**config.mk**
```make
export PLATFORM = ihp-sg13g2
export DESIGN_NAME = board_uart_tx
export DESIGN_NICKNAME = d
export VERILOG_FILES = /design/src/rtl/board_uart_tx_pkg.sv /design/src/rtl/board_uart_tx_uart_tx_byte.sv /design/src/rtl/board_uart_tx.sv
export SDC_FILE = /design/constraint.sdc
export NUM_CORES = 1
export LEC_CHECK = 0
export BUFFER_PORTS_ARGS = -buffer_cell sg13g2_buf_2
export CAP_MARGIN = 20
export CORE_ASPECT_RATIO = 1.5
export CORE_UTILIZATION = 32
export CTS_CLUSTER_SIZE = 4
export DETAILED_ROUTE_END_ITERATION = 8
export SYNTH_ARGS = -nofsm -noshare
export SYNTH_HDL_FRONTEND = slang
export SYNTH_SLANG_ARGS = --single-unit
```
**constraint.sdc**
```tcl
create_clock -name clk -period 2.15 [get_ports clk]
set_input_delay 0.1075 -clock clk [delete_from_list [all_inputs] [get_ports clk]]
set_output_delay 0.1075 -clock clk [all_outputs]
set_load 0.05 [all_outputs]
```
**src/rtl/board_uart_tx_pkg.sv**
```systemverilog
// rtl/board_uart_tx_pkg.sv - shared constants, state type and hex encoder for the board reporter
package board_uart_tx_pkg;

    localparam int FRAME_BYTES = 24;
    localparam int ROW_BYTES   = 6;

    localparam logic [7:0] CR = 8'h0D;
    localparam logic [7:0] LF = 8'h0A;

    typedef enum logic {
        ST_IDLE,
        ST_SEND
    } state_e;

    // One tile exponent to its uppercase ASCII hex digit
    function automatic logic [7:0] hex_ascii(input logic [3:0] nib);
        if (nib < 4'd10) begin
            return 8'h30 + {4'h0, nib};
        end
        return 8'h37 + {4'h0, nib};
    endfunction

endpackage

```
**src/rtl/board_uart_tx_uart_tx_byte.sv**
```systemverilog
// rtl/board_uart_tx_uart_tx_byte.sv - 8N1 byte serializer with valid/ready handshake
module uart_tx_byte #(
    parameter int BAUD_DIV = 868
) (
    input  logic       clk,
    input  logic       rst,
    input  logic       valid_i,
    input  logic [7:0] data_i,
    output logic       ready_o,
    output logic       tx_o,
    output logic       done_o
);

    logic        active_q, active_d;
    logic [15:0] baud_q, baud_d;
    logic [3:0]  bit_q, bit_d;
    logic [8:0]  shift_q, shift_d;
    logic        tx_q, tx_d;

    logic bit_end;
    logic last_bit_end;

    assign bit_end      = active_q && (baud_q == 16'(BAUD_DIV - 1));
    assign last_bit_end = bit_end && (bit_q == 4'd9);

    // Ready also in the stop bit's final cycle so bytes follow back to back
    assign ready_o = !active_q || last_bit_end;
    assign done_o  = last_bit_end;
    assign tx_o    = tx_q;

    // Bit timing and shifting; an accepted byte overrides the stop-bit wrap-up
    always_comb begin
        active_d = active_q;
        baud_d   = baud_q;
        bit_d    = bit_q;
        shift_d  = shift_q;
        tx_d     = tx_q;
        if (active_q) begin
            if (bit_end) begin
                baud_d = 16'd0;
                if (bit_q == 4'd9) begin
                    active_d = 1'b0;
                    tx_d     = 1'b1;
                end else begin
                    bit_d   = bit_q + 4'd1;
                    tx_d    = shift_q[0];
                    shift_d = {1'b1, shift_q[8:1]};
                end
            end else begin
                baud_d = baud_q + 16'd1;
            end
        end
        if (valid_i && ready_o) begin
            active_d = 1'b1;
            baud_d   = 16'd0;
            bit_d    = 4'd0;
            tx_d     = 1'b0;
            shift_d  = {1'b1, data_i};
        end
    end

    // Serializer state register
    always_ff @(posedge clk or posedge rst) begin
        if (rst) begin
            active_q <= 1'b0;
            baud_q   <= 16'd0;
            bit_q    <= 4'd0;
            shift_q  <= 9'h1FF;
            tx_q     <= 1'b1;
        end else begin
            active_q <= active_d;
            baud_q   <= baud_d;
            bit_q    <= bit_d;
            shift_q  <= shift_d;
            tx_q     <= tx_d;
        end
    end

endmodule

```
**src/rtl/board_uart_tx.sv**
```systemverilog
// rtl/board_uart_tx.sv - sends the 2048 board as four hex text rows over UART on change or request
module board_uart_tx
    import board_uart_tx_pkg::*;
#(
    parameter int BAUD_DIV = 868
) (
    input  logic        clk,
    input  logic        rst,
    input  logic [63:0] board,
    input  logic        send,
    output logic        tx,
    output logic        busy,
    output logic        frame_done
);

    localparam logic [1:0] LAST_ROW = 2'(FRAME_BYTES / ROW_BYTES - 1);
    localparam logic [2:0] LAST_COL = 3'(ROW_BYTES - 1);

    state_e      state_q, state_d;
    logic [63:0] last_q, last_d;
    logic [63:0] snap_q, snap_d;
    logic        pending_q, pending_d;
    logic [1:0]  row_q, row_d;
    logic [2:0]  col_q, col_d;
    logic        issued_q, issued_d;
    logic        done_q, done_d;

    logic        byte_valid;
    logic        byte_ready;
    logic        byte_done;
    logic [7:0]  byte_data;
    logic [5:0]  nib_lsb;
    logic [3:0]  nib;

    // Byte select: columns 0..3 are tile digits, 4 and 5 terminate the row
    assign nib_lsb   = 6'd60 - {row_q, col_q[1:0], 2'b00};
    assign nib       = snap_q[nib_lsb +: 4];
    assign byte_data = (col_q == 3'd4) ? CR :
                       (col_q == 3'd5) ? LF : hex_ascii(nib);

    assign byte_valid = (state_q == ST_SEND) && !issued_q;
    assign busy       = (state_q == ST_SEND);
    assign frame_done = done_q;

    uart_tx_byte #(
        .BAUD_DIV(BAUD_DIV)
    ) u_byte (
        .clk    (clk),
        .rst    (rst),
        .valid_i(byte_valid),
        .data_i (byte_data),
        .ready_o(byte_ready),
        .tx_o   (tx),
        .done_o (byte_done)
    );

    // Trigger detection, snapshot capture, byte sequencing and frame end
    always_comb begin
        state_d   = state_q;
        last_d    = last_q;
        snap_d    = snap_q;
        pending_d = pending_q;
        row_d     = row_q;
        col_d     = col_q;
        issued_d  = issued_q;
        done_d    = 1'b0;
        case (state_q)
            ST_IDLE: begin
                if ((board != last_q) || send || pending_q) begin
                    snap_d    = board;
                    last_d    = board;
                    pending_d = 1'b0;
                    row_d     = 2'd0;
                    col_d     = 3'd0;
                    issued_d  = 1'b0;
                    state_d   = ST_SEND;
                end
            end
            ST_SEND: begin
                if (send) begin
                    pending_d = 1'b1;
                end
                if (byte_valid && byte_ready) begin
                    if (col_q == LAST_COL) begin
                        col_d = 3'd0;
                        if (row_q == LAST_ROW) begin
                            issued_d = 1'b1;
                        end else begin
                            row_d = row_q + 2'd1;
                        end
                    end else begin
                        col_d = col_q + 3'd1;
                    end
                end
                if (issued_q && byte_done) begin
                    state_d = ST_IDLE;
                    done_d  = 1'b1;
                end
            end
            default: state_d = ST_IDLE;
        endcase
    end

    // Frame control registers
    always_ff @(posedge clk or posedge rst) begin
        if (rst) begin
            state_q   <= ST_IDLE;
            last_q    <= 64'd0;
            snap_q    <= 64'd0;
            pending_q <= 1'b0;
            row_q     <= 2'd0;
            col_q     <= 3'd0;
            issued_q  <= 1'b0;
            done_q    <= 1'b0;
        end else begin
            state_q   <= state_d;
            last_q    <= last_d;
            snap_q    <= snap_d;
            pending_q <= pending_d;
            row_q     <= row_d;
            col_q     <= col_d;
            issued_q  <= issued_d;
            done_q    <= done_d;
        end
    end

endmodule
```
**ihp-sg13g2_excerpts/config.mk**
```make
# Some lines of ihp-sg13g2/config.mk
# A value set with ?= is a default, which the design's own settings replace.
export DONT_USE_CELLS += \
sg13g2_lgcp_1 \
sg13g2_sighold \
sg13g2_slgcp_1 \
sg13g2_dfrbp_2
export IO_PLACER_V ?= Metal2
export IO_PLACER_H ?= Metal3
export MIN_ROUTING_LAYER    ?= Metal2
export MAX_ROUTING_LAYER    ?= Metal5
```
**ihp-sg13g2_excerpts/tech.lef**
```lef
# Some lines of ihp-sg13g2/lef/sg13g2_tech.lef
LAYER Metal2
  TYPE ROUTING ;
  DIRECTION VERTICAL ;
  PITCH 0.48 ;
  WIDTH 0.20 ;
END Metal2
LAYER Metal3
  TYPE ROUTING ;
  DIRECTION HORIZONTAL ;
  PITCH 0.42 ;
  WIDTH 0.20 ;
END Metal3
LAYER Metal4
  TYPE ROUTING ;
  DIRECTION VERTICAL ;
  PITCH 0.48 ;
  WIDTH 0.20 ;
END Metal4
LAYER Metal5
  TYPE ROUTING ;
  DIRECTION HORIZONTAL ;
  PITCH 0.42 ;
  WIDTH 0.20 ;
END Metal5
# Some lines of ihp-sg13g2/lef/sg13g2_stdcell.lef
SITE CoreSite
  CLASS CORE ;
  SIZE 0.48 BY 3.78 ;
END CoreSite
```
**ihp-sg13g2_excerpts/setRC.tcl**
```tcl
# Some lines of ihp-sg13g2/setRC.tcl
# kohm/um and pF/um, for estimates until the routed wires are extracted.
set_layer_rc -layer Metal2 -resistance 2.53519E-03 -capacitance 1.69121E-04
set_layer_rc -layer Metal3 -resistance 1.54329E-03 -capacitance 1.82832E-04
set_layer_rc -layer Metal4 -resistance 6.31424E-04 -capacitance 1.66454E-04
set_layer_rc -layer Metal5 -resistance 6.84051E-04 -capacitance 8.57431E-05
set_wire_rc -signal -resistance 2.07259E-03 -capacitance 1.73072E-04
set_wire_rc -clock -resistance 2.48603E-03 -capacitance 1.44812E-04
```
**ihp-sg13g2_excerpts/cells.lib**
```liberty
/* Excerpt of the cell library that the flow read, with its values unchanged. It holds, for a
   selection of cell families, the type with the most total area after synthesis of the first run.
   It also covers part of the worst setup path after synthesis of the first run. Some of that path's
   arcs have their delay table, in full. Of an arc's conditions, only those that set its delay on
   the path are kept. The other tables are samples, cut to their first index points. Everything else
   is left out. */
/* ihp-sg13g2/lib/sg13g2_stdcell_typ_1p20V_25C.lib */
library (sg13g2_stdcell_typ_1p20V_25C) {
  delay_model : table_lookup;
  capacitive_load_unit (1,pf);
  leakage_power_unit : "1pW";
  time_unit : "1ns";
  voltage_unit : "1V";
  nom_temperature : 25;
  nom_voltage : 1.2;
  operating_conditions (sg13g2_stdcell_typ_1p20V_25C) {
    process : 1;
    temperature : 25;
    voltage : 1.2;
  }
  power_lut_template (POWER_7x7ds1) {
    variable_1 : input_transition_time;
    variable_2 : total_output_net_capacitance;
  }
  lu_table_template (TIMING_DELAY_7x7ds1) {
    variable_1 : input_net_transition;
    variable_2 : total_output_net_capacitance;
  }
  power_lut_template (passive_POWER_7x1ds1) {
    variable_1 : input_transition_time;
  }
  cell (sg13g2_a21oi_1) {
    area : 9.072;
    pin (Y) {
      direction : "output";
      function : "!((A1*A2)+B1)";
      timing () {
        related_pin : "A2";
        timing_sense : negative_unate;
        timing_type : combinational;
        cell_rise (TIMING_DELAY_7x7ds1) {
          index_1 ("0.0186, 0.0966, 0.174, 0.3294, 0.6408, 1.263, 2.5074");
          index_2 ("0.001, 0.0234, 0.039, 0.0648, 0.108, 0.18, 0.3");
          values ( \
            "0.0549455, 0.186451, 0.276798, 0.42621, 0.675843, 1.09195, 1.7847", \
            "0.0831245, 0.219637, 0.310125, 0.459486, 0.709508, 1.12567, 1.81979", \
            "0.100136, 0.247476, 0.338835, 0.488364, 0.738427, 1.15533, 1.84734", \
            "0.12236, 0.296557, 0.393826, 0.546295, 0.796906, 1.21322, 1.90683", \
            "0.149599, 0.375366, 0.487611, 0.654506, 0.914106, 1.33362, 2.02739", \
            "0.180584, 0.486707, 0.627909, 0.826543, 1.11728, 1.56075, 2.26428", \
            "0.221985, 0.635455, 0.826465, 1.08257, 1.43728, 1.94731, 2.70578" \
          );
        }
      }
    }
    pin (A1) {
      direction : "input";
      capacitance : 0.00301392;
    }
    pin (A2) {
      direction : "input";
      capacitance : 0.00304949;
    }
    pin (B1) {
      direction : "input";
      capacitance : 0.00287829;
    }
  }
  cell (sg13g2_buf_2) {
    area : 9.072;
    pin (X) {
      direction : "output";
      function : "A";
      timing () {
        related_pin : "A";
        timing_sense : positive_unate;
        timing_type : combinational;
        cell_rise (TIMING_DELAY_7x7ds1) {
          index_1 ("0.0186, 0.0966, 0.174, 0.3294, 0.6408, 1.263, 2.5074");
          index_2 ("0.001, 0.0468, 0.078, 0.1296, 0.216, 0.36, 0.6");
          values ( \
            "0.0560683, 0.126202, 0.169967, 0.241918, 0.362315, 0.562233, 0.895548", \
            "0.0935084, 0.164723, 0.20844, 0.280341, 0.400506, 0.601202, 0.934418", \
            "0.117733, 0.190429, 0.234213, 0.306203, 0.42641, 0.626761, 0.960431", \
            "0.152792, 0.229717, 0.272788, 0.344359, 0.46425, 0.664215, 0.997503", \
            "0.200937, 0.287749, 0.330368, 0.401223, 0.520785, 0.719891, 1.05289", \
            "0.26609, 0.368462, 0.411913, 0.48229, 0.601108, 0.800279, 1.13212", \
            "0.354724, 0.48041, 0.528316, 0.600564, 0.719995, 0.917843, 1.24889" \
          );
        }
      }
    }
    pin (A) {
      direction : "input";
      capacitance : 0.00261926;
    }
  }
  cell (sg13g2_dfrbpq_1) {
    area : 48.9888;
    cell_leakage_power : 510.516;
    pin (Q) {
      direction : "output";
      function : "IQ";
    }
    pin (CLK) {
      direction : "input";
      capacitance : 0.00276968;
      internal_power () {
        rise_power (passive_POWER_7x1ds1) {
          index_1 ("0.0186, 0.0966");
          values ( \
            "0.0110468, 0.0106605" \
          );
        }
      }
    }
    pin (D) {
      direction : "input";
      capacitance : 0.00141962;
    }
    pin (RESET_B) {
      direction : "input";
      capacitance : 0.00508666;
    }
    ff (IQ,IQN) {
      clear : "RESET_B'";
      clocked_on : "CLK";
      next_state : "D";
    }
  }
  cell (sg13g2_mux2_1) {
    area : 18.144;
    cell_leakage_power : 246.339;
    pin (X) {
      direction : "output";
      function : "(!S*A0)+(S*A1)";
      internal_power () {
        related_pin : "S";
        rise_power (POWER_7x7ds1) {
          index_1 ("0.0186, 0.0966");
          index_2 ("0.001, 0.0234, 0.039");
          values ( \
            "0.00907677, 0.00945737, 0.00948487", \
            "0.00898543, 0.00934673, 0.00940513" \
          );
        }
      }
    }
    pin (A0) {
      direction : "input";
      capacitance : 0.00278055;
    }
    pin (A1) {
      direction : "input";
      capacitance : 0.00288461;
    }
    pin (S) {
      direction : "input";
      capacitance : 0.00505031;
    }
  }
  cell (sg13g2_xnor2_1) {
    area : 14.5152;
    pin (Y) {
      direction : "output";
      function : "!(A^B)";
      timing () {
        related_pin : "B";
        timing_sense : positive_unate;
        timing_type : combinational;
        when : "A";
        cell_rise (TIMING_DELAY_7x7ds1) {
          index_1 ("0.0186, 0.0966, 0.174, 0.3294, 0.6408, 1.263, 2.5074");
          index_2 ("0.001, 0.0234, 0.039, 0.0648, 0.108, 0.18, 0.3");
          values ( \
            "0.0680719, 0.134896, 0.177704, 0.248856, 0.36832, 0.567506, 0.899342", \
            "0.100331, 0.168662, 0.211868, 0.283028, 0.402285, 0.601294, 0.933372", \
            "0.121679, 0.190904, 0.234317, 0.305513, 0.424818, 0.623668, 0.955764", \
            "0.151833, 0.223555, 0.266759, 0.337825, 0.457747, 0.656362, 0.988317", \
            "0.193827, 0.272249, 0.315637, 0.386263, 0.505466, 0.704191, 1.03646", \
            "0.248798, 0.339586, 0.384086, 0.45566, 0.573466, 0.77121, 1.1025", \
            "0.320612, 0.432492, 0.480335, 0.552726, 0.672576, 0.87284, 1.20327" \
          );
        }
      }
    }
    pin (A) {
      direction : "input";
      capacitance : 0.00562179;
    }
    pin (B) {
      direction : "input";
      capacitance : 0.00508831;
    }
  }
  cell (sg13g2_xor2_1) {
    area : 14.5152;
    cell_leakage_power : 184.817;
    pin (X) {
      direction : "output";
      function : "(A^B)";
    }
    pin (A) {
      direction : "input";
      capacitance : 0.00574527;
    }
    pin (B) {
      direction : "input";
      capacitance : 0.00513561;
    }
  }
}
```
The excerpt's cells in the synthesized netlist of the first run --
Instances and area:
- dfrbpq_1 | number 103, total area 5045.8 um2
- mux2_1 | number 61, total area 1106.8 um2
- xor2_1 | number 42, total area 609.6 um2
- xnor2_1 | number 23, total area 333.8 um2
- a21oi_1 | number 15, total area 136.1 um2
- buf_2 | number 9, total area 81.6 um2
- other types (30) | number 262, total area 3113.3 um2
- total | number 515, total area 10427.1 um2

Cell delays on the worst setup path before layout of the first run --
Ideal clock, no wire load.
Start of the path: path kind register to register, clock arrival at the launching flip-flop 0.0000 ns
Arcs:
- dfrbpq_1 | timing arc CLK -> Q, transitions rise -> rise, input slew 0.0000 ns, load capacitance 0.0527 pF, arc delay 0.2938 ns
- buf_2 | timing arc A -> X, transitions rise -> rise, input slew 0.2204 ns, load capacitance 0.0252 pF, arc delay 0.1672 ns
- nand2b_2 | timing arc B -> Y, transitions rise -> fall, input slew 0.0678 ns, load capacitance 0.0135 pF, arc delay 0.0720 ns
- a21oi_1 | timing arc A2 -> Y, transitions fall -> rise, input slew 0.0601 ns, load capacitance 0.0144 pF, arc delay 0.1504 ns
- nand4_1 | timing arc D -> Y, transitions rise -> fall, input slew 0.1470 ns, load capacitance 0.0056 pF, arc delay 0.1582 ns
- buf_2 | timing arc A -> X, transitions fall -> fall, input slew 0.1061 ns, load capacitance 0.0311 pF, arc delay 0.1417 ns
- nor4_1 | timing arc B -> Y, transitions fall -> rise, input slew 0.0610 ns, load capacitance 0.0051 pF, arc delay 0.1737 ns
- xnor2_1 | timing arc B -> Y, transitions rise -> rise, input slew 0.1501 ns, load capacitance 0.0030 pF, arc delay 0.1212 ns
- nor2_1 | timing arc B -> Y, transitions rise -> fall, input slew 0.0770 ns, load capacitance 0.0014 pF, arc delay 0.0392 ns
End of the path: data arrival time 1.3174 ns, required time 2.0299 ns, path slack 0.7125 ns

==> metrics.csv, run 1 <==
metric,value,unit
Netlist cell types,36,
"top cells by area, synth","dfrbpq_1 48%, mux2_1 11%, mux4_1 5.8%",
Final nets,727,
"Max FO, Critical Path",8,
GRT Total Usage,0.0598,
Die W,182,µm
clk sinks,103,
pwr dens,370,mW/mm²
core region area,0.0322,mm²
clock slew at reported path FFs,0.03,ns
Worst-Margin Slew,0.376,ns
Syn-to-layout area delta,19.1,%
area share of the largest cell type after synthesis,0.484,
area of the multi-input gates,0.00485,mm²
Pre-antenna DRT Iters,5,
Max clock buf depth,2,
register area,0.00505,mm²
R2R setup slack,0.33,ns
CTS tree,built,
DP HPWL,16100,µm
ANT nets after route,0,
Post-Place Cell Area,0.0110,mm²
# Taps,0,
CP Data Required Time,2.33,ns
VDD IR-drop max,6.55,mV
Tmin final,1.86,ns
share of cells above drive strength 1,0.162,
global-route wire length before repair,30900,µm
final setup vio count,0,
crit start category,input pin,
WHS,0.0198,ns
die height,256,µm
critical-path cell list,dlygate4sd3_1 -> buf_2 -> xor2_1 -> nor4_1 -> nand4_1 -> nor4_2 -> a21oi_2 -> buf_1 -> buf_1 -> mux2_2,
"area leader, netlist",dfrbpq_1,
syn avg cell area,20.2,µm²
final cycle utilization of the critical path,0.866,
row cnt,58,
predominant post-synthesis flop cell,dfrbpq_1,
sequential share of the synthesized area,0.484,
Leak,1320,nW
Detailed Route Iter0 Violations,217,
Syn Inst Count,515,
synthesized area,0.0104,mm²
initial antenna violation count,0,
antenna diode count,0,
"most used cell, CP",buf_1,
top post-synthesis cells by count,"103 x dfrbpq_1, 61 x mux2_1, 42 x xor2_1",
RePlAce Congestion,0.522,
Post-CTS Setup Inserts,0,
Crit Path Category,input pin to flip-flop,
Fin. Hold Viols,0,
"Core Util, Final",0.386,
most common cell in the synthesized netlist,dfrbpq_1,
RSZ-0062 raised after global routing,false,
Starting Density,0.324,
Root Buffer,buf_8,
Crit. End Element,flip-flop,
vias in the first global route,4329,
PortBufs,69,
hold crit path type,input pin to flip-flop,
filler cell count,1967,
GRT Residual Overflow,0,
Highest Clock Rate,0.537,GHz
Worst Clk Skew,0.00533,ns
WL final,20200,µm
status,"complete, but fails checks",
violated checks,fanout limit,
TritonCTS Buffers,17,
max-slew violations,0,
max-fanout violation count,1,
CTS resizes,0,
crit-path max cell delay,0.37,ns
H-tree depth,4,
Mapped Nets,582,
worst rel slew slack,0.850,
vias per cell,6.40,
die area,0.0467,mm²
WL/cell,30.3,µm
slowest CP cell,dlygate4sd3_1,
Post-CTS Hold Buffers,34,
via count,4269,
Residual DRC,0,
clock latency on the worst-skew pair,0.30,ns
setup TNS,0,ns
max_cap viols,0,
post-synthesis register bit count,103,
design area,0.0124,mm²
IO Count,70,
"Data arrival, critical path",2.04,ns
largest net degree at the start of global routing,17,
Ys Warns,1,
[cells by family after synthesis]
logic type / synth area share
xor gates and xnor gates: 0.0905
muxes: 0.184
and+or+nand+nor: 0.154
buffers and inverters: 0.0506
DFF: 0.484
AOI/OAI and AO/OA: 0.0374
[critical path, delay by kind of cell]
kind | cells | cell delay (ns)
buffers and inverters | 4 | 0.84
and+or+nand+nor | 3 | 0.70
muxes | 1 | 0.18
AOI/OAI and AO/OA | 1 | 0.11
xor gates and xnor gates | 1 | 0.10
[metrics by stage]
stage          cells  setup slack (ns)  total power [mW]
2_1_floorplan    515            0.0629              2.78
5_1_grt          667             0.156              4.73
6_report         667             0.288              4.60
3_5_place_dp     603             0.309              2.89
3_3_place_gp     603             0.335              2.89
4_1_cts          663             0.279              4.63
[state kept, by name, indices dropped and copies added, names as in the netlist, 2 cells and up]
name / flops
u_byte.shift_q: 8
u_byte.baud_q: 16
row_q: 2
u_byte.bit_q: 4
snap_q: 64
col_q: 3
[path summary, 6_finish.rpt]
kind,start,to,cells after the start
setup / recovery,board[7],snap_q[52],10
hold / removal,board[32],snap_q[32],2
setup reg to reg,snap_q[45],snap_q[52],8
hold reg to reg,u_byte.shift_q[7],u_byte.shift_q[7],2
max in group asynchronous,rst,snap_q[33],5
min in group asynchronous,rst,u_byte.baud_q[8],2
[cell type report]
type                       count  area share
sequential                   103       0.406
multi-input combinational    362       0.391
timing repair buffer         150       0.127
clock buffer                  17      0.0604
inverter                      26      0.0114
clock inverter                 9     0.00395
[routing by layer]
layer,up-vias,GRT usage,wire (µm)
Metal5,-,0,41
Metal3,105,0.0798,7520
Metal1,2213,-,-
Metal4,3,0.000963,1130
Metal2,1948,0.169,11500
[power breakdown]
| group | internal [mW] | switching [mW] |
|---|---|---|
| logic | 0.167 | 0.115 |
| clock network | 1.13 | 0.559 |
| registers | 2.59 | 0.0420 |
[layout by cell type, fill, tap and decap left out, types with 14 or more instances in the layout]
cell,synthesis,layout
dfrbpq_1,103,103
buf_2,9,74
mux2_1,61,61
xor2_1,42,42
dlygate4sd3_1,0,38
buf_1,4,37
inv_1,26,35
nor2_1,35,35
nand2_1,30,30
nor2b_1,28,28
xnor2_1,23,23
nor4_1,20,20
mux4_1,16,16
buf_16,2,16
a21oi_1,15,15
nand4_1,14,14
No activity file was read; power rests on OpenSTA's default activity.
==> run 2: changes to the inputs <==
- ABC_AREA: unset -> 1
- REMOVE_ABC_BUFFERS: unset -> 1
==> metrics.csv, run 2 <==
metric,value,unit,change
status,"complete, but fails checks",,
violated checks,fanout limit,,
syn avg cell area,13.3,µm²,-34%
hold depth,3,,+1
row cnt,59,,+1.7%
Worst Clk Skew,0.00739,ns,+0.00205 ns
die height,262,µm,+2.3%
Syn Inst Count,824,,+60%
GRT Residual Overflow,0,,unchanged
CP Data Required Time,2.31,ns,-0.02 ns
Final nets,1058,,+46%
VDD IR-drop max,9.23,mV,+41%
Fin. Hold Viols,0,,unchanged
IO Count,70,,unchanged
clock slew at reported path FFs,0.03,ns,about the same
slowest CP cell,dlygate4sd3_1,,
CP top delay family,simple AND/OR/NAND/NOR gates,,
worst path bufs/invs,5,,+1
CTS tree,built,,
vias per cell,5.81,,-9.3%
Worst Reg-to-Reg Cells,14,,+6
Residual DRC,0,,unchanged
crit start category,input pin,,
Hold Crit Start,board[34],,
RSZ-0062 raised after global routing,false,,
Leak,1330,nW,+0.66%
Crit. End Element,flip-flop,,
Die W,186,µm,+2.2%
largest net degree at the start of global routing,17,,unchanged
max-slew violations,0,,unchanged
Worst R2R End,snap_q[21],,
hold crit path type,input pin to flip-flop,,
max_cap viols,0,,unchanged
max-fanout violation count,1,,unchanged
via count,5796,,+36%
"top cells by area, synth","dfrbpq_1 46%, nor2_1 13%, nand2_1 9.7%",,
Pre-antenna DRT Iters,4,,-1
Post-CTS Setup Inserts,0,,unchanged
area share of the largest cell type after synthesis,0.459,,-0.0249
final setup vio count,0,,unchanged
Post-CTS Hold Buffers,43,,+26%
Worst Hold End,snap_q[34],,
pwr dens,330,mW/mm²,-11%
die area,0.0488,mm²,+4.5%
initial antenna violation count,0,,unchanged
WL Metal4,1220,µm,+8.0%
Final Power,4.42,mW,-3.8%
"Data arrival, critical path",2.01,ns,-0.03 ns
vias in the first global route,5637,,+30%
worst rel slew slack,0.870,,+0.0202
clk sinks,103,,unchanged
post-synthesis register bit count,103,,unchanged
launching point of the worst reg2reg path,snap_q[40],,
filler cell count,2149,,+9.3%
R2R setup slack,0.32,ns,about the same
Starting Density,0.327,,+0.00324
"most used cell, CP",nand2_1,,
DP HPWL,20200,µm,+25%
core region area,0.0336,mm²,+4.4%
biggest regs,"snap_q: 64 flops, u_byte.baud_q: 16 flops, u_byte.shift_q: 8 flops",,
Netlist cell types,33,,-8.3%
antenna diode count,0,,unchanged
Highest Clock Rate,0.543,GHz,+1.2%
global-route wire length before repair,37800,µm,+22%
clock latency on the worst-skew pair,0.30,ns,about the same
"commonest cells after routing, fill and taps aside","193 x nor2_1, 147 x nand2_1, 111 x inv_1",,
area of the multi-input gates,0.00507,mm²,+4.4%
Ys Warns,1,,unchanged
CTS resizes,0,,unchanged
final cycle utilization of the critical path,0.856,,-0.0100
WHS,0.0100,ns,-0.00975 ns
predominant post-synthesis flop cell,dfrbpq_1,,
Worst-Margin Slew,0.325,ns,-0.0506 ns
share of cells above drive strength 1,0.112,,-0.0497
Reg with most FFs,snap_q,,
"Max FO, Critical Path",8,,unchanged
top post-synthesis cells by count,"193 x nor2_1, 147 x nand2_1, 103 x dfrbpq_1",,
critical-path cell list,dlygate4sd3_1 -> buf_2 -> inv_1 -> o21ai_1 -> nor2_1 -> nand2_1 -> nor2_1 -> nand2_1 -> nor2_1 -> nand2_1 -> nand2_1 -> buf_2 -> buf_1 -> nand2_1 -> o21ai_1,,
H-tree depth,4,,unchanged
GRT Total Usage,0.0689,,+0.00907
"area leader, netlist",dfrbpq_1,,
Syn-to-layout area delta,21.9,%,
"commonest non-fill, non-tap cell in the layout",nor2_1,,
most common cell in the synthesized netlist,nor2_1,,
# Taps,0,,unchanged
sequential share of the synthesized area,0.459,,-0.0249
max reg flops,64,,unchanged
Tmin final,1.84,ns,-0.0215 ns
register area,0.00505,mm²,unchanged
WL final,24800,µm,+23%
Root Buffer,buf_8,,
Max clock buf depth,2,,unchanged
RePlAce Congestion,0.510,,-2.3%
Detailed Route Iter0 Violations,404,,+86%
WL/cell,24.8,µm,-18%
ANT nets after route,0,,unchanged
length of routed Metal3 wiring,9280,µm,+23%
Crit Path Category,input pin to flip-flop,,
crit-path max cell delay,0.36,ns,about the same
PortBufs,69,,unchanged
TritonCTS Buffers,17,,unchanged
DRT Metal2 WL,14300,µm,+24%
synthesized area,0.0110,mm²,+5.4%
run 2: cell count changes after synthesis, moves of 37 or more:
cell,change
inv_1,+76
mux2_1,-48
nand2_1,+117
nor2_1,+158
o21ai_1,+60
xor2_1,-37
run 2: cells by family (layout without fill, tap and decap cells):
group | after synthesis | in the layout | share of synthesized area
and+or+nand+nor | 424 | 424 | 0.300
buffers and inverters | 133 | 307 | 0.0802
AOI/OAI and AO/OA | 129 | 129 | 0.111
DFF | 103 | 103 | 0.459
xor gates and xnor gates | 22 | 22 | 0.0290
muxes | 13 | 13 | 0.0215
run 2: final cells by class:
type | count | area share
repair buffers | 172 | 0.140
flip-flops and latches | 103 | 0.377
clock inverters | 9 | 0.00366
multi-input cells | 588 | 0.378
clock buffers | 17 | 0.0559
inverters | 109 | 0.0455
run 2: worst reg2reg max path, stage by stage (launching register included):
cell and delay, ns:
dfrbpq_1 0.20, inv_1 0.07, nand2_1 0.04, o21ai_1 0.05, nor2_1 0.11, nand2_1 0.15, nor2_1 0.10, nand2_1 0.06
nor2_1 0.11, nand2_1 0.10, nand2_1 0.20, buf_2 0.19, buf_1 0.18, nand2_1 0.08, o21ai_1 0.05
run 2: per-stage QoR:
step | area [µm²] | TNS [ns] | utilization | setup slack [ns] | std cells
final | 13400 | 0 | 0.399 | 0.310 | 998
after global routing | 13400 | 0 | 0.399 | 0.128 | 998
after CTS | 13300 | 0 | 0.396 | 0.341 | 993
after detailed placement | 11800 | 0 | 0.352 | 0.369 | 924
after global placement | 11800 | 0 | 0.352 | 0.417 | 924
after floorplan | 10700 | -32.74 | - | -0.679 | 800
run 2: worst max-delay path by stage:
| stage | from | end | slack [ns] | cells past startpoint |
|---|---|---|---|---|
| final | board[5] | snap_q[21] | 0.31 | 15 |
| after global placement | snap_q[38] | snap_q[2] | 0.42 | 15 |
| after global routing | snap_q[40] | snap_q[21] | 0.13 | 14 |
| after CTS | snap_q[28] | snap_q[21] | 0.34 | 14 |
| after floorplan | snap_q[4] | row_q[0] | -0.68 | 13 |
| after detailed placement | snap_q[38] | snap_q[21] | 0.37 | 14 |
run 2: layer usage:
metal   vias to the layer above  GRT usage  share of wire
Metal1                     3037          -              -
Metal5                        -          0              0
Metal2                     2623      0.188           0.58
Metal4                        0    0.00338          0.049
Metal3                      136     0.0927           0.37
run 2: power breakdown:
group | switching [mW] | internal [mW]
clock | 0.593 | 1.13
combinational | 0.0933 | 0.103
sequential | 0.00000000000000000456 | 2.50
total | 0.686 | 3.73
==> run 3: changes to the inputs <==
- PLACE_DENSITY: unset -> 0.52
==> metrics.csv, run 3 (same netlist as run 2, synthesis figures left out) <==
metric,value,unit,change
status,"complete, but fails checks",,
violated checks,fanout limit,,
VDD IR-drop max,10.1,mV,+9.4%
final cycle utilization of the critical path,0.871,,+0.0154
Crit Path Category,input pin to flip-flop,,
initial antenna violation count,0,,unchanged
TritonCTS Buffers,17,,unchanged
final setup vio count,0,,unchanged
fin cells,1003,,+0.50%
PortBufs,69,,unchanged
row cnt,59,,unchanged
IO Count,70,,unchanged
DP HPWL,22000,µm,+8.6%
"Max FO, Critical Path",8,,unchanged
biggest regs,"snap_q: 64 flops, u_byte.baud_q: 16 flops, u_byte.shift_q: 8 flops",,
vias per cell,5.87,,+1.0%
CTS tree,built,,
clock slew at reported path FFs,0.03,ns,about the same
worst path bufs/invs,6,,+1
Worst-Margin Slew,0.399,ns,+0.0736 ns
Reg with most FFs,snap_q,,
H-tree depth,4,,unchanged
slowest CP cell,dlygate4sd3_1,,
clk sinks,103,,unchanged
hold crit path type,input pin to flip-flop,,
ANT nets after route,0,,unchanged
Pre-antenna DRT Iters,5,,+1
Starting Density,0.327,,unchanged
design area,0.0134,mm²,-0.22%
die area,0.0488,mm²,unchanged
Fin. Hold Viols,0,,unchanged
Worst Reg-to-Reg Cells,15,,+1
Leak,1320,nW,-0.46%
GRT Total Usage,0.0746,,+0.00570
max_cap viols,0,,unchanged
clock latency on the worst-skew pair,0.30,ns,about the same
Tmin final,1.87,ns,+0.0331 ns
share of cells above drive strength 1,0.113,,+0.000438
global-route wire length before repair,40300,µm,+6.7%
die height,262,µm,unchanged
WL final,26500,µm,+6.9%
Max clock buf depth,2,,unchanged
CP Data Required Time,2.33,ns,+0.02 ns
setup TNS,0,ns,unchanged
antenna diode count,0,,unchanged
CTS resizes,0,,unchanged
Syn-to-layout area delta,21.6,%,
placed cells,930,,+0.65%
register area,0.00505,mm²,unchanged
grt peak-use layer,Metal2,,
pwr dens,331,mW/mm²,+0.15%
max-fanout violation count,1,,unchanged
worst setup margin,0.277,ns,-0.0331 ns
"commonest non-fill, non-tap cell in the layout",nor2_1,,
area of the multi-input gates,0.00507,mm²,unchanged
"Data arrival, critical path",2.05,ns,+0.04 ns
RePlAce Congestion,0.519,,+1.6%
worst rel slew slack,0.841,,-0.0294
Metal2 usage,0.212,,+0.0237
GRT Residual Overflow,0,,unchanged
core region area,0.0336,mm²,unchanged
Final nets,1063,,+0.47%
largest net degree at the start of global routing,17,,unchanged
filler cell count,2175,,+1.2%
Place WS,0.337,ns,-0.0320 ns
# Taps,0,,unchanged
hold depth,3,,unchanged
Worst Clk Skew,0.00827,ns,+0.000883 ns
critical-path cell list,dlygate4sd3_1 -> buf_2 -> inv_1 -> nor2_1 -> nor2_1 -> nand2_1 -> nor2_1 -> nand2_1 -> nor2_1 -> nand2_1 -> nor2b_1 -> nand2_1 -> nand2_1 -> buf_2 -> buf_2 -> buf_1 -> nand2_1 -> o21ai_1,,
WL/cell,26.4,µm,+6.4%
vias in the first global route,5826,,+3.4%
"commonest cells after routing, fill and taps aside","193 x nor2_1, 147 x nand2_1, 111 x inv_1",,
Metal3 Use GR,0.0968,,+0.00403
Residual DRC,0,,unchanged
CP top delay family,simple AND/OR/NAND/NOR gates,,
crit start category,input pin,,
Post-Place Cell Area,0.0118,mm²,-0.11%
via count,5883,,+1.5%
max-slew violations,0,,unchanged
RSZ-0062 raised after global routing,false,,
Crit. End Element,flip-flop,,
crit-path max cell delay,0.36,ns,about the same
Metal4 GRT Util,0,,-0.00338
Detailed Route Iter0 Violations,292,,-28%
max reg flops,64,,unchanged
WHS,0.0211,ns,+0.0111 ns
Highest Clock Rate,0.534,GHz,-1.8%
Root Buffer,buf_8,,
Die W,186,µm,unchanged
"most used cell, CP",nand2_1,,
cell count along the critical path,18,,+3
-- run 3: worst paths after layout --
kind	from	slack (ns)	end
setup / recovery	board[29]	0.28	snap_q[5]
setup reg to reg	snap_q[47]	0.32	snap_q[5]
hold / removal	board[38]	0.02	snap_q[38]
max in group asynchronous	rst	1.39	snap_q[15]
min in group asynchronous	rst	0.17	pending_q
hold reg to reg	u_byte.bit_q[3]	0.29	u_byte.bit_q[3]
-- run 3: power by group --
group	switching [mW]	total, mW	internal [mW]
Clock	0.588	1.72	1.13
Combinational	0.0958	0.198	0.102
Sequential	0.00000000000000000462	2.50	2.50
-- run 3: stage by stage --
stage                     power (mW)   util
after floorplan                 2.60      -
after global placement          2.68  0.351
after detailed placement        2.68  0.351
after CTS                       4.46  0.397
after global routing            4.55  0.398
final                           4.42  0.398
-- run 3: metal layers --
metal / part of all wire / wire length [µm]
Metal2: 0.60 / 15800
Metal4: 0.046 / 1220
Metal3: 0.36 / 9500
Metal5: 0.00064 / 17
-- run 3: final cells by class --
cell class,count,area share
multi-input cells,588,0.379
repair buffers,177,0.138
clock inverters,9,0.00366
inverters,109,0.0456
flip-flops and latches,103,0.377
clock buffers,17,0.0560
-- run 3: what timing repair did --
item	CTS	global route
hold buffers	46	1
setup buffers	0	0
hold endpoints to repair	46	1
-- run 3: worst reg2reg max path: stages, from the launching register on --
cell and delay (ns):
dfrbpq_1 0.24, nor2_1 0.07, nor2_1 0.07, nand2_1 0.15, nor2_1 0.09, nand2_1 0.07
nor2_1 0.08, nand2_1 0.07, nor2b_1 0.06, nand2_1 0.12, nand2_1 0.14, buf_2 0.16
buf_2 0.14, buf_1 0.15, nand2_1 0.07, o21ai_1 0.04
